<file path="config.mk">
export PLATFORM = asap7
export DESIGN_NAME = uart_loader
export DESIGN_NICKNAME = d
export VERILOG_FILES = /design/src/rtl/uart_loader_pkg.sv /design/src/rtl/uart_loader_tx.sv /design/src/rtl/uart_loader.sv
export SDC_FILE = /design/constraint.sdc
export NUM_CORES = 1
export LEC_CHECK = 0
export BUFFER_PORTS_ARGS = -buffer_cell BUFx2_ASAP7_75t_R
export CAP_MARGIN = 20
export CELL_PAD_IN_SITES_DETAIL_PLACEMENT = 1
export CELL_PAD_IN_SITES_GLOBAL_PLACEMENT = 1
export CORE_MARGIN = 1
export CORE_UTILIZATION = 53
export CORNER = TC
export CTS_CLUSTER_DIAMETER = 40
export DETAILED_ROUTE_END_ITERATION = 7
export PLACE_DENSITY = 0.84
export SLEW_MARGIN = 0
export SYNTH_ARGS = -nofsm -noshare
export SYNTH_HDL_FRONTEND = slang
export SYNTH_SLANG_ARGS = --single-unit
</file>
<file path="constraint.sdc">
# times in ps, capacitances in fF
create_clock -name clk -period 810 [get_ports clk]
set_input_delay 81 -clock clk [delete_from_list [all_inputs] [get_ports clk]]
set_output_delay 81 -clock clk [all_outputs]
set_load 5 [all_outputs]
</file>
<file path="src/rtl/uart_loader_pkg.sv">
// Shared command codes, reply codes and state encodings for the serial bootloader.
package uart_loader_pkg;

  localparam logic [7:0] CMD_W    = 8'h57;
  localparam logic [7:0] CMD_R    = 8'h52;
  localparam logic [7:0] CMD_G    = 8'h47;
  localparam logic [7:0] ACK_BYTE = 8'h06;
  localparam logic [7:0] NAK_BYTE = 8'h15;

  // addr_hi, addr_lo, data_hi, data_lo, chk
  localparam int ARG_BYTES = 5;

  typedef enum logic [2:0] {
    P_IDLE,
    P_ARGS,
    P_CHECK,
    P_WRITE,
    P_REPLY
  } parser_state_t;

  typedef enum logic [1:0] {
    RX_IDLE,
    RX_START,
    RX_DATA,
    RX_STOP
  } rx_state_t;

endpackage

</file>
<file path="src/rtl/uart_loader_tx.sv">
// 8N1 byte serialiser for the bootloader reply; txd idles high.
module uart_loader_tx #(
  parameter int CLKS_PER_BIT = 434
) (
  input  logic       clk,
  input  logic       rst,
  input  logic       i_start,
  input  logic [7:0] i_byte,
  output logic       o_txd,
  output logic       o_tx_busy
);

  localparam int CNT_W = $clog2(CLKS_PER_BIT);

  logic             r_busy;
  logic             r_txd;
  logic [CNT_W-1:0] r_clk_cnt;
  logic [3:0]       r_bit_cnt;
  logic [8:0]       r_shift;

  // r_shift holds the remaining data bits with the stop bit on top
  always_ff @(posedge clk) begin
    if (rst) begin
      r_busy    <= 1'b0;
      r_txd     <= 1'b1;
      r_clk_cnt <= '0;
      r_bit_cnt <= '0;
    end else if (!r_busy) begin
      if (i_start) begin
        r_busy    <= 1'b1;
        r_txd     <= 1'b0;
        r_shift   <= {1'b1, i_byte};
        r_clk_cnt <= '0;
        r_bit_cnt <= '0;
      end
    end else if (r_clk_cnt == CNT_W'(CLKS_PER_BIT - 1)) begin
      r_clk_cnt <= '0;
      if (r_bit_cnt == 4'd9) begin
        r_busy <= 1'b0;
        r_txd  <= 1'b1;
      end else begin
        r_txd     <= r_shift[0];
        r_shift   <= {1'b1, r_shift[8:1]};
        r_bit_cnt <= r_bit_cnt + 4'd1;
      end
    end else begin
      r_clk_cnt <= r_clk_cnt + 1'b1;
    end
  end

  assign o_txd     = r_txd;
  assign o_tx_busy = r_busy;

endmodule

</file>
<file path="src/rtl/uart_loader.sv">
// Serial bootloader: receives R/G/W command frames on rxd, writes program memory,
// holds the core in reset while loading and answers each frame with ACK/NAK on txd.
module uart_loader
  import uart_loader_pkg::*;
#(
  parameter int CLKS_PER_BIT = 434,
  parameter int ADDR_W       = 11,
  parameter int DATA_W       = 14,
  parameter int TIMEOUT_BITS = 32,
  parameter bit BOOT_HELD    = 1'b1
) (
  input  logic              clk,
  input  logic              rst,
  input  logic              rxd,
  output logic              txd,
  output logic              core_rst,
  output logic [ADDR_W-1:0] pmem_addr,
  output logic [DATA_W-1:0] pmem_data,
  output logic              pmem_wr_en,
  output logic              busy
);

  localparam int CNT_W   = $clog2(CLKS_PER_BIT);
  localparam int HALF    = CLKS_PER_BIT / 2;
  localparam int GAP_LIM = TIMEOUT_BITS * CLKS_PER_BIT;
  localparam int GAP_W   = $clog2(GAP_LIM + 1);

  function automatic logic f_frame_ok(input logic [7:0] sum, input logic [7:0] addr_hi,
                                      input logic [7:0] data_hi, input logic core_held);
    return (sum == 8'h00) && ((addr_hi >> (ADDR_W - 8)) == 8'h00) &&
           ((data_hi >> (DATA_W - 8)) == 8'h00) && core_held;
  endfunction

  // RX synchroniser and receiver
  logic             r_rx_s1, r_rx_s2, r_rx_s3;
  rx_state_t        r_rx_state;
  logic [CNT_W-1:0] r_rx_cnt;
  logic [2:0]       r_rx_bitn;
  logic [7:0]       r_rx_shift;
  logic             r_rx_valid;
  logic             r_rx_ferr;

  always_ff @(posedge clk) begin
    if (rst) begin
      r_rx_s1    <= 1'b1;
      r_rx_s2    <= 1'b1;
      r_rx_s3    <= 1'b1;
      r_rx_state <= RX_IDLE;
      r_rx_cnt   <= '0;
      r_rx_bitn  <= '0;
      r_rx_valid <= 1'b0;
      r_rx_ferr  <= 1'b0;
    end else begin
      r_rx_s1    <= rxd;
      r_rx_s2    <= r_rx_s1;
      r_rx_s3    <= r_rx_s2;
      r_rx_valid <= 1'b0;
      r_rx_ferr  <= 1'b0;
      case (r_rx_state)
        RX_IDLE: begin
          if (!r_rx_s2 && r_rx_s3) begin
            r_rx_state <= RX_START;
            r_rx_cnt   <= '0;
          end
        end
        RX_START: begin
          // Mid-start re-check rejects short glitches
          if (r_rx_cnt == CNT_W'(HALF - 1)) begin
            r_rx_cnt   <= '0;
            r_rx_bitn  <= '0;
            r_rx_state <= r_rx_s2 ? RX_IDLE : RX_DATA;
          end else begin
            r_rx_cnt <= r_rx_cnt + 1'b1;
          end
        end
        RX_DATA: begin
          if (r_rx_cnt == CNT_W'(CLKS_PER_BIT - 1)) begin
            r_rx_cnt   <= '0;
            r_rx_shift <= {r_rx_s2, r_rx_shift[7:1]};
            if (r_rx_bitn == 3'd7) r_rx_state <= RX_STOP;
            else                   r_rx_bitn  <= r_rx_bitn + 3'd1;
          end else begin
            r_rx_cnt <= r_rx_cnt + 1'b1;
          end
        end
        RX_STOP: begin
          if (r_rx_cnt == CNT_W'(CLKS_PER_BIT - 1)) begin
            r_rx_cnt   <= '0;
            r_rx_state <= RX_IDLE;
            if (r_rx_s2) r_rx_valid <= 1'b1;
            else         r_rx_ferr  <= 1'b1;
          end else begin
            r_rx_cnt <= r_rx_cnt + 1'b1;
          end
        end
        default: r_rx_state <= RX_IDLE;
      endcase
    end
  end

  // Parser
  parser_state_t     r_state;
  logic              r_core_rst;
  logic              r_wr_en;
  logic [ADDR_W-1:0] r_pmem_addr;
  logic [DATA_W-1:0] r_pmem_data;
  logic              r_tx_start;
  logic [7:0]        r_tx_byte;
  logic [2:0]        r_arg_cnt;
  logic [7:0]        r_sum;
  logic [7:0]        r_args [0:3];
  logic [GAP_W-1:0]  r_gap;
  logic              w_tx_busy;
  logic              w_txd;

  always_ff @(posedge clk) begin
    if (rst) begin
      r_state     <= P_IDLE;
      r_core_rst  <= BOOT_HELD;
      r_wr_en     <= 1'b0;
      r_pmem_addr <= '0;
      r_pmem_data <= '0;
      r_tx_start  <= 1'b0;
      r_arg_cnt   <= '0;
      r_sum       <= '0;
      r_gap       <= '0;
    end else begin
      r_wr_en    <= 1'b0;
      r_tx_start <= 1'b0;

      // Idle time on the line since the last completed byte
      if (r_rx_state != RX_IDLE || r_rx_valid || r_rx_ferr) r_gap <= '0;
      else if (r_gap != GAP_W'(GAP_LIM))                    r_gap <= r_gap + 1'b1;

      case (r_state)
        P_IDLE: begin
          if (r_rx_ferr) begin
            r_state    <= P_REPLY;
            r_tx_start <= 1'b1;
            r_tx_byte  <= NAK_BYTE;
          end else if (r_rx_valid) begin
            if (r_rx_byte_is(CMD_W)) begin
              r_state   <= P_ARGS;
              r_sum     <= r_rx_shift;
              r_arg_cnt <= '0;
            end else begin
              r_state    <= P_REPLY;
              r_tx_start <= 1'b1;
              r_tx_byte  <= NAK_BYTE;
              if (r_rx_byte_is(CMD_R)) begin
                r_core_rst <= 1'b1;
                r_tx_byte  <= ACK_BYTE;
              end else if (r_rx_byte_is(CMD_G)) begin
                r_core_rst <= 1'b0;
                r_tx_byte  <= ACK_BYTE;
              end
            end
          end
        end
        P_ARGS: begin
          if (r_rx_ferr) begin
            r_state    <= P_REPLY;
            r_tx_start <= 1'b1;
            r_tx_byte  <= NAK_BYTE;
          end else if (r_rx_valid) begin
            r_sum <= r_sum + r_rx_shift;
            if (r_arg_cnt == 3'(ARG_BYTES - 1)) begin
              r_state     <= P_CHECK;
              r_pmem_addr <= {r_args[0][ADDR_W-9:0], r_args[1]};
              r_pmem_data <= {r_args[2][DATA_W-9:0], r_args[3]};
            end else begin
              r_args[r_arg_cnt[1:0]] <= r_rx_shift;
              r_arg_cnt              <= r_arg_cnt + 3'd1;
            end
          end else if (r_gap == GAP_W'(GAP_LIM)) begin
            r_state <= P_IDLE;
          end
        end
        P_CHECK: begin
          r_tx_start <= 1'b1;
          if (f_frame_ok(r_sum, r_args[0], r_args[2], r_core_rst)) begin
            r_state   <= P_WRITE;
            r_wr_en   <= 1'b1;
            r_tx_byte <= ACK_BYTE;
          end else begin
            r_state   <= P_REPLY;
            r_tx_byte <= NAK_BYTE;
          end
        end
        P_WRITE: r_state <= P_REPLY;
        P_REPLY: begin
          // Incoming bytes are ignored until the reply's stop bit is out
          if (!r_tx_start && !w_tx_busy) r_state <= P_IDLE;
        end
        default: r_state <= P_IDLE;
      endcase
    end
  end

  function automatic logic r_rx_byte_is(input logic [7:0] code);
    return r_rx_shift == code;
  endfunction

  uart_loader_tx #(
    .CLKS_PER_BIT(CLKS_PER_BIT)
  ) u_tx (
    .clk      (clk),
    .rst      (rst),
    .i_start  (r_tx_start),
    .i_byte   (r_tx_byte),
    .o_txd    (w_txd),
    .o_tx_busy(w_tx_busy)
  );

  assign txd        = w_txd;
  assign core_rst   = r_core_rst;
  assign pmem_addr  = r_pmem_addr;
  assign pmem_data  = r_pmem_data;
  assign pmem_wr_en = r_wr_en;
  assign busy       = (r_state != P_IDLE) || w_tx_busy;

endmodule

</file>
==> results.json, run 1 <==
{
  "outcome": "completed",
  "leakage_uw": 0.09523,
  "drtIter0Drc": 195,
  "synth_nets": 714,
  "vias": 6177,
  "synth.area.top_cells": "DFFHQNx1 (44%), NAND2x1 (8.9%), OA21x2 (6.6%)",
  "rsz0062_at_grt": "false",
  "cts.repair.resized": 0,
  "rr_worst_depth": 7,
  "hp-start": "rxd",
  "path_clk_slew_ps": 17,
  "hp-class": "in2reg",
  "post_drt_wl_per_cell_um": 2.066,
  "worst_pin_slew_ps": 223.3,
  "ys_warn_count": 1,
  "period_needed_ps": 456.9,
  "max_slew_margin_pct": 30.21,
  "period_share_pct": 56.41,
  "ctsHoldBuffers": 0,
  "synthesis.area_sq_um": 92.98,
  "area_delta_synth_final_pct": 9.691,
  "crit_arrival_ps": 531,
  "setup_tns_ps": 0,
  "synth_cell_types": 31,
  "first_pass_iters": 4,
  "cts_setup_buffers": 0,
  "cp_max_fo": 27,
  "utilization_pct": 59.73,
  "grt_overflow": 0,
  "p_comb_share_pct": 7.9,
  "dieWidth_um": 15.24,
  "cellInternalPower_uw": 374.6,
  "hold_end": "r_rx_s1",
  "crit_required_ps": 884,
  "slew_violations": 0,
  "synth_area_per_cell_sq_um": 0.1310,
  "cts_sinks": 140,
  "clock.fmax_mhz": 2189,
  "synth_top_area_share_pct": 43.91,
  "route.detailed.drc": 0,
  "whs_ps": 17.87,
  "endpoint_kind": "flop",
  "drive_gt1_share_pct": 30.00,
  "clkPwrFrac_pct": 45.7,
  "nets": 731,
  "antenna_left": 0,
  "r2r_start": "r_rx_ferr",
  "synth_seq_area_share_pct": 43.91,
  "vdd_drop_max_mv": 1.969,
  "r2r_slack_ps": 353,
  "cts_root_buffer": "BUFx4",
  "insertion_delay_ps": 86,
  "cts_tree": "done",
  "skew_ps": 6.928,
  "setup_viol": 0,
  "pwr-share-seq_pct": 46.4,
  "p_sw_share_pct": 24.92,
  "rows": 48,
  "grt_max_degree": 35,
  "die-area_sq_um": 232.4,
  "initial_utilization_pct": 54.45,
  "gp_congestion": 0.5815,
  "core_sq_um": 170.8,
  "r2r_end": "pmem_data[12]",
  "syn_inst": 710,
  "track_usage_pct": 9.339,
  "grt_pass1_vias": 6061,
  "hold_viol": 0,
  "yosysTopAreaCell": "DFFHQNx1",
  "mostFrequentLayoutCell": "DFFHQNx1",
  "io_buffers": 31,
  "clockBufferDepth": 2,
  "grt_first_pass_wirelength_um": 2831,
  "cp-start-kind": "flop",
  "post-dp-hpwl_um": 1226,
  "wl_um": 1727,
  "layout_common_cells": "DFFHQNx1 (140), NAND2x1 (95), INVx1 (81), OA21x2 (60), AND3x1 (41)",
  "cap_violations": 0,
  "via_per_inst": 7.389,
  "ios": 32,
  "numCtsBuffers": 17,
  "min_delay_path_depth": 2,
  "insertedDiodeCount": 0,
  "die_h_um": 15.24,
  "switchingPower_uw": 124.3,
  "ys_seq_elements": 140,
  "powerDensity_nw_per_um2": 4893,
  "htreeDepth": 4,
  "path_class": "reg2reg"
}
cells by family (layout without fill, tap and decap cells):
logic type	count (synthesis)	after routing	share of synthesized area, %
compound gates	156	156	18.75
xor+xnor	15	15	2.603
fa+ha+maj	5	5	0.7841
buf+inv	116	146	6.649
flops	140	140	43.91
simple gates	278	278	27.30
synth_stat cells:
cell type,count
AND2x2,24
AND3x1,41
AND4x1,16
AND5x1,5
AO21x1,19
AO221x1,4
AOI211x1,5
AOI21x1,16
AOI221x1,1
BUFx2,29
BUFx3,6
DFFHQNx1,140
FAx1,1
INVx1,81
MAJx2,4
NAND2x1,95
NAND3x1,2
NOR2x1,16
NOR3x1,1
OA211x2,36
OA21x2,60
OA221x2,1
OA22x2,2
OAI21x1,12
OR2x2,16
OR3x1,39
OR4x1,14
OR5x1,9
XNOR2x1,1
XNOR2x2,8
XOR2x2,6
power groups by stage:
stage / logic [uW] / registers [uW] / clock network (uW)
finish: 39.4 / 232 / 228
global placement: 38.3 / 238 / 0
CTS: 39.6 / 232 / 229
global route: 41.5 / 232 / 235
detailed placement: 39.2 / 238 / 0
floorplan: 36.9 / 236 / 0
registers in the layout (all words and copies together), names as in the netlist, 3 cells and up:
register	count
pmem_addr	11
u_tx.r_bit_cnt	4
r_gap	14
r_sum	8
r_rx_cnt	9
u_tx.r_clk_cnt	9
r_args	32
r_rx_shift	8
pmem_data	14
u_tx.r_shift	8
r_rx_bitn	3
r_state	3
r_arg_cnt	3
layout make-up:
type,count,area (sq um)
sequential,140,40.82
timing repair buffer,33,2.435
clock buffer,22,4.913
tap,96,2.799
multi-input combinational,454,45.97
fill,1141,68.77
inverter,81,3.543
clock inverter,10,1.502
how the worst max path moves through the flow:
stage             startpoint              end  slack [ps]  depth (start not counted)
6_report           r_rx_ferr    pmem_data[12]         353                          7
5_1_grt            r_rx_ferr    pmem_data[12]         340                          7
4_1_cts            r_rx_ferr    pmem_data[12]         361                          7
3_5_place_dp             rst  u_tx.r_shift[4]         340                          6
3_3_place_gp             rst  u_tx.r_shift[4]         348                          6
2_1_floorplan  r_rx_shift[1]         r_sum[6]         487                          8
through the flow:
| step | setup WS (ps) | total power, uW | instances | cell area (sq um) |
|---|---|---|---|---|
| after floorplan | 487.4 | 272.7 | 710 | 92.98 |
| after global placement | 348.0 | 275.9 | 804 | 95.57 |
| after detailed placement | 340.4 | 277.3 | 804 | 95.57 |
| after CTS | 361.5 | 500.6 | 836 | 102.0 |
| after global routing | 340.1 | 509.2 | 836 | 102.0 |
| final | 353.1 | 499.0 | 836 | 102.0 |
layer usage:
layer	part of all wire (%)	vias up	wire (um)	track usage, %
M1	-	2455	-	-
M2	40	3432	692	20.64
M3	52	257	903	19.78
M4	6.0	33	103	2.714
M5	1.6	0	28	2.073
M6	0	0	0	0
M7	0	-	0	0
critical path, cell delays in order, from the launching register on:
cell	delay [ps]
DFFHQNx1	81
INVx1	23
OR3x1	37
NOR2x1	42
AND3x1	120
BUFx3	73
NAND2x1	15
OA211x2	38
(Power assumes the default switching activity.)
==> run 2: changes to the inputs <==
CORE_UTILIZATION = 49   (was 53)
PLACE_DENSITY = 0.79   (was 0.84)
clock period = 425 ps   (was 810 ps; I/O delays follow)
==> results.json, run 2 (synthesis results as in run 1) <==
{
  "endpoint_kind": "flop",
  "die-area_sq_um": 248.8,
  "route.detailed.drc": 0,
  "grt_first_pass_wirelength_um": 2884,
  "initial_utilization_pct": 50.21,
  "crit_required_ps": 494,
  "cts_root_buffer": "BUFx4",
  "grt_overflow": 0,
  "hold_viol": 0,
  "core_sq_um": 185.2,
  "wl_um": 1764,
  "die_h_um": 15.77,
  "io_buffers": 31,
  "dieWidth_um": 15.77,
  "cts_tree": "done",
  "layout_common_cells": "DFFHQNx1 (140), NAND2x1 (95), INVx1 (81), OA21x2 (60), AND3x1 (41)",
  "setup_viol": 0,
  "post_drt_wl_per_cell_um": 2.083,
  "cp-start-kind": "flop",
  "clock.fmax_mhz": 2778,
  "post_dp_cell_area_sq_um": 96.18,
  "slew_violations": 0,
  "final_area_sq_um": 102.4,
  "track_usage_pct": 8.886,
  "rows": 50,
  "setup_tns_ps": 0,
  "post-dp-hpwl_um": 1210,
  "hp-class": "in2reg",
  "first_pass_iters": 3,
  "skew_ps": 5.376,
  "numCtsBuffers": 17,
  "grt_max_degree": 52,
  "rsz0062_at_grt": "false",
  "largest_reg_flops": 32,
  "htreeDepth": 4,
  "drtIter0Drc": 183,
  "ctsHoldBuffers": 3,
  "cts.repair.resized": 0,
  "outcome": "completed",
  "worst_pin_slew_ps": 147.0,
  "cts_setup_buffers": 0,
  "antenna_left": 0,
  "clockBufferDepth": 2,
  "drive_gt1_share_pct": 30.66,
  "ios": 32,
  "crit_arrival_ps": 429,
  "insertion_delay_ps": 84,
  "nets": 739,
  "seqCellArea_sq_um": 40.82,
  "path_class": "reg2reg",
  "max_slew_margin_pct": 54.06,
  "cap_violations": 0,
  "gp_congestion": 0.5541,
  "grt_pass1_vias": 6078,
  "leakage_uw": 0.09532,
  "via_per_inst": 7.235,
  "fill_cells": 1263,
  "area_delta_synth_final_pct": 10.08,
  "cts_sinks": 140,
  "period_share_pct": 84.69,
  "vdd_drop_max_mv": 3.608,
  "mostFrequentLayoutCell": "DFFHQNx1",
  "multiInputGateArea_sq_um": 45.97,
  "vias": 6128,
  "period_needed_ps": 359.9,
  "cp_max_fo": 16,
  "insertedDiodeCount": 0,
  "path_clk_slew_ps": 16,
  "powerDensity_nw_per_um2": 8917
}
[run 2: changes by cell type in the layout (fill, tap and decap cells not counted)]
cell          previous run  this run
BUFx10                  16        17
BUFx2                   31        34
BUFx24                   3         1
BUFx3                    2         6
BUFx4f                   2         1
BUFx6f                   0         1
CKINVDCx5p33             0         2
CKINVDCx6p67             2         1
INVx5                    3         1
INVx6                    3         5
[run 2: path summary, 6_finish.rpt]
path | startpoint | endpoint | slack [ps] | depth (start not counted)
setup / recovery | r_state[1] | r_args[0][1] | 65 | 6
hold / removal | rxd | r_rx_s1 | 16 | 4
setup reg to reg | r_state[1] | r_args[0][1] | 65 | 6
hold reg to reg | r_rx_s1 | r_rx_s2 | 42 | 1
[run 2: report_power, final]
part / total [uW] / internal (uW) / leakage (uW) / switching [uW]
Combinational: 77.5 / 37.9 / 0.0565 / 39.6
Sequential: 440 / 419 / 0.0311 / 21.6
Clock: 395 / 219 / 0.00770 / 176
Total: 913 / 675 / 0.0953 / 237
[run 2: stage by stage]
stage          instances  setup WS [ps]  util, %  total power [uW]  hold WS (ps)
2_1_floorplan        710          102.4        -             519.7         45.68
3_3_place_gp         813          76.13    51.94             527.3         47.38
3_5_place_dp         813          67.15    51.94             529.2         46.99
4_1_cts              847          66.58    55.28             917.6         12.20
5_1_grt              847          53.05    55.28             935.4         9.863
6_report             847          65.07    55.28             912.7         15.72
[run 2: cell type report]
class	count	area share, %
Inverter	81	3.462
Timing Repair Buffer	41	3.077
Sequential cell	140	39.89
Clock inverter	11	1.781
Tap cell	100	2.849
Clock buffer	20	4.031
Multi-Input combinational cell	454	44.91
[run 2: worst max-delay path, cell delays in order (launching register included)]
cell and delay (ps):
DFFHQNx1 75, NAND2x1 21, OR4x1 69, AO21x1 40
OR3x1 79, NAND2x1 30, OA21x2 26
[run 2: layer usage]
layer  vias to the layer above  GRT usage, %  wire (um)
M6                           0             0          0
M5                           0         1.917         23
M2                        3449         19.34        716
M3                         176         19.22        941
M4                          32         2.465         82
M7                           -             0          0
M1                        2471             -          -
==> run 3: changes to the inputs <==
clock period = 340 ps   (was 425 ps; I/O delays follow)
==> results.json, run 3 (synthesis results as in run 1) <==
{
  "die_h_um": 15.77,
  "switchingPower_uw": 299.3,
  "post_drt_wl_per_cell_um": 2.076,
  "pwr-share-seq_pct": 45.2,
  "core_sq_um": 185.2,
  "p_sw_share_pct": 24.81,
  "rsz0062_at_grt": "false",
  "cts_tree": "done",
  "leakage_uw": 0.1016,
  "ctsHoldBuffers": 3,
  "dr_wl_m3_um": 967,
  "p_comb_share_pct": 9.3,
  "insertion_delay_ps": 86,
  "clock.fmax_mhz": 3064,
  "crit_buf_inv": 0,
  "vias": 6267,
  "r2r_slack_ps": 14,
  "rows": 50,
  "worst_pin_slew_ps": 133.0,
  "endpoint_kind": "flop",
  "wl_m4_um": 90,
  "clkPwrFrac_pct": 45.5,
  "area_delta_synth_final_pct": 13.77,
  "cap_violations": 0,
  "cp-start-kind": "flop",
  "htreeDepth": 4,
  "setup_tns_ps": 0,
  "rr_worst_depth": 8,
  "nets": 768,
  "wl_um": 1819,
  "crit_top_cell": "OR3x1",
  "slew_violations": 0,
  "r2r_end": "r_sum[6]",
  "period_needed_ps": 326.4,
  "drive_gt1_share_pct": 33.25,
  "outcome": "completed",
  "largest_reg_flops": 32,
  "track_usage_pct": 9.231,
  "ios": 32,
  "critical_path_depth": 8,
  "grt_first_pass_wirelength_um": 2993,
  "cp_max_fo": 4,
  "cts.repair.resized": 0,
  "fill_cells": 1284,
  "skew_ps": 7.119,
  "cts_setup_buffers": 0,
  "grt_overflow": 0,
  "cp_slowest_stage_delay_ps": 67,
  "crit_required_ps": 417,
  "period_share_pct": 96.00,
  "cellInternalPower_uw": 907.1,
  "post-dp-hpwl_um": 1301,
  "dieWidth_um": 15.77,
  "max_slew_margin_pct": 58.43,
  "route.detailed.drc": 0,
  "crit_arrival_ps": 404,
  "drt-m2-wl_um": 729,
  "startpoint": "r_sum[0]",
  "grt_max_degree": 30,
  "cts_root_buffer": "BUFx4",
  "path_class": "reg2reg",
  "antenna_left": 0,
  "hp-class": "in2reg",
  "slowest_stage": "DFFHQNx1",
  "first_pass_iters": 4,
  "path_delay_family": "simple AND/OR/NAND/NOR gates",
  "drtIter0Drc": 163,
  "worstPathCellList": "NOR2x1 > FAx1 > MAJx2 > OA221x2 > OR3x1 > XNOR2x2 > OR3x1 > OA211x2",
  "setup_viol": 0,
  "mostFrequentLayoutCell": "DFFHQNx1",
  "numCtsBuffers": 17,
  "layout_common_cells": "DFFHQNx1 (140), NAND2x1 (95), INVx1 (81), OA21x2 (60), AND3x1 (41)",
  "vdd_drop_max_mv": 4.390,
  "whs_ps": 12.95,
  "min_delay_path_depth": 3,
  "cts_sinks": 140,
  "insertedDiodeCount": 0,
  "die-area_sq_um": 248.8,
  "path_clk_slew_ps": 16,
  "gp_congestion": 0.5859,
  "crit_end": "r_sum[6]",
  "via_per_inst": 7.154,
  "powerDensity_nw_per_um2": 11410,
  "io_buffers": 31,
  "hold_viol": 0,
  "clockBufferDepth": 2,
  "r2r_start": "r_sum[0]",
  "initial_utilization_pct": 50.21,
  "grt_pass1_vias": 6289
}
-- run 3: cell types whose count changed in the layout (fill, tap and decap cells not counted) --
cell / previous run / this run
CKINVDCx5p33: 2 / 3
BUFx3: 6 / 35
INVx6: 5 / 3
INVx3: 2 / 1
BUFx24: 1 / 3
-- run 3: how the worst min path moves through the flow --
| stage | start | end | slack [ps] |
|---|---|---|---|
| after floorplan | rxd | r_rx_s1 | 44 |
| after global placement | r_rx_s1 | r_rx_s2 | 46 |
| final | rst | r_rx_valid | 13 |
| after detailed placement | r_rx_s1 | r_rx_s2 | 47 |
| after CTS | rst | r_rx_valid | 13 |
| after global routing | rst | r_rx_valid | 11 |
-- run 3: stage by stage --
step | instance area (sq um) | power, uW | instances | worst slack (ps) | util (%)
floorplan | 92.98 | 649.7 | 710 | 17.36 | -
detailed placement | 98.72 | 671.9 | 842 | 17.38 | 53.32
global route | 105.8 | 1232 | 876 | 4.181 | 57.13
finish | 105.8 | 1207 | 876 | 13.59 | 57.13
CTS | 105.8 | 1212 | 876 | 13.88 | 57.13
global placement | 98.72 | 668.3 | 842 | 23.54 | 53.32
-- run 3: power by group through the flow --
stage                     Sequential (uW)  Combinational (uW)  Clock, uW
after floorplan                       562                87.7          0
after global placement                560                 108          0
after detailed placement              560                 111          0
after CTS                             545                 113        554
after global routing                  545                 118        569
final                                 545                 113        549
-- run 3: worst register-to-register path, stage delays in order (launching register included) --
cell      delay (ps)
DFFHQNx1          67
NOR2x1            27
FAx1              32
MAJx2             39
OA221x2           33
OR3x1             30
XNOR2x2           29
OR3x1             29
OA211x2           35
-- run 3: area by class of cell --
cell class | count | area, sq um | area share [%]
clock buffers | 22 | 5.001 | 4.728
clock inverters | 9 | 1.837 | 1.737
inverters | 81 | 3.543 | 3.349
multi-input cells | 454 | 45.97 | 43.46
flip-flops and latches | 140 | 40.82 | 38.59
well taps | 100 | 2.916 | 2.757
repair buffers | 70 | 5.686 | 5.376
-- run 3: per-layer routing --
metal  global-route usage (%)  part of all wire [%]
M2                      20.11                    40
M3                      19.96                    53
M4                      2.226                   4.9
M5                      2.297                   1.8
M6                          0                     0
M7                          0                     0
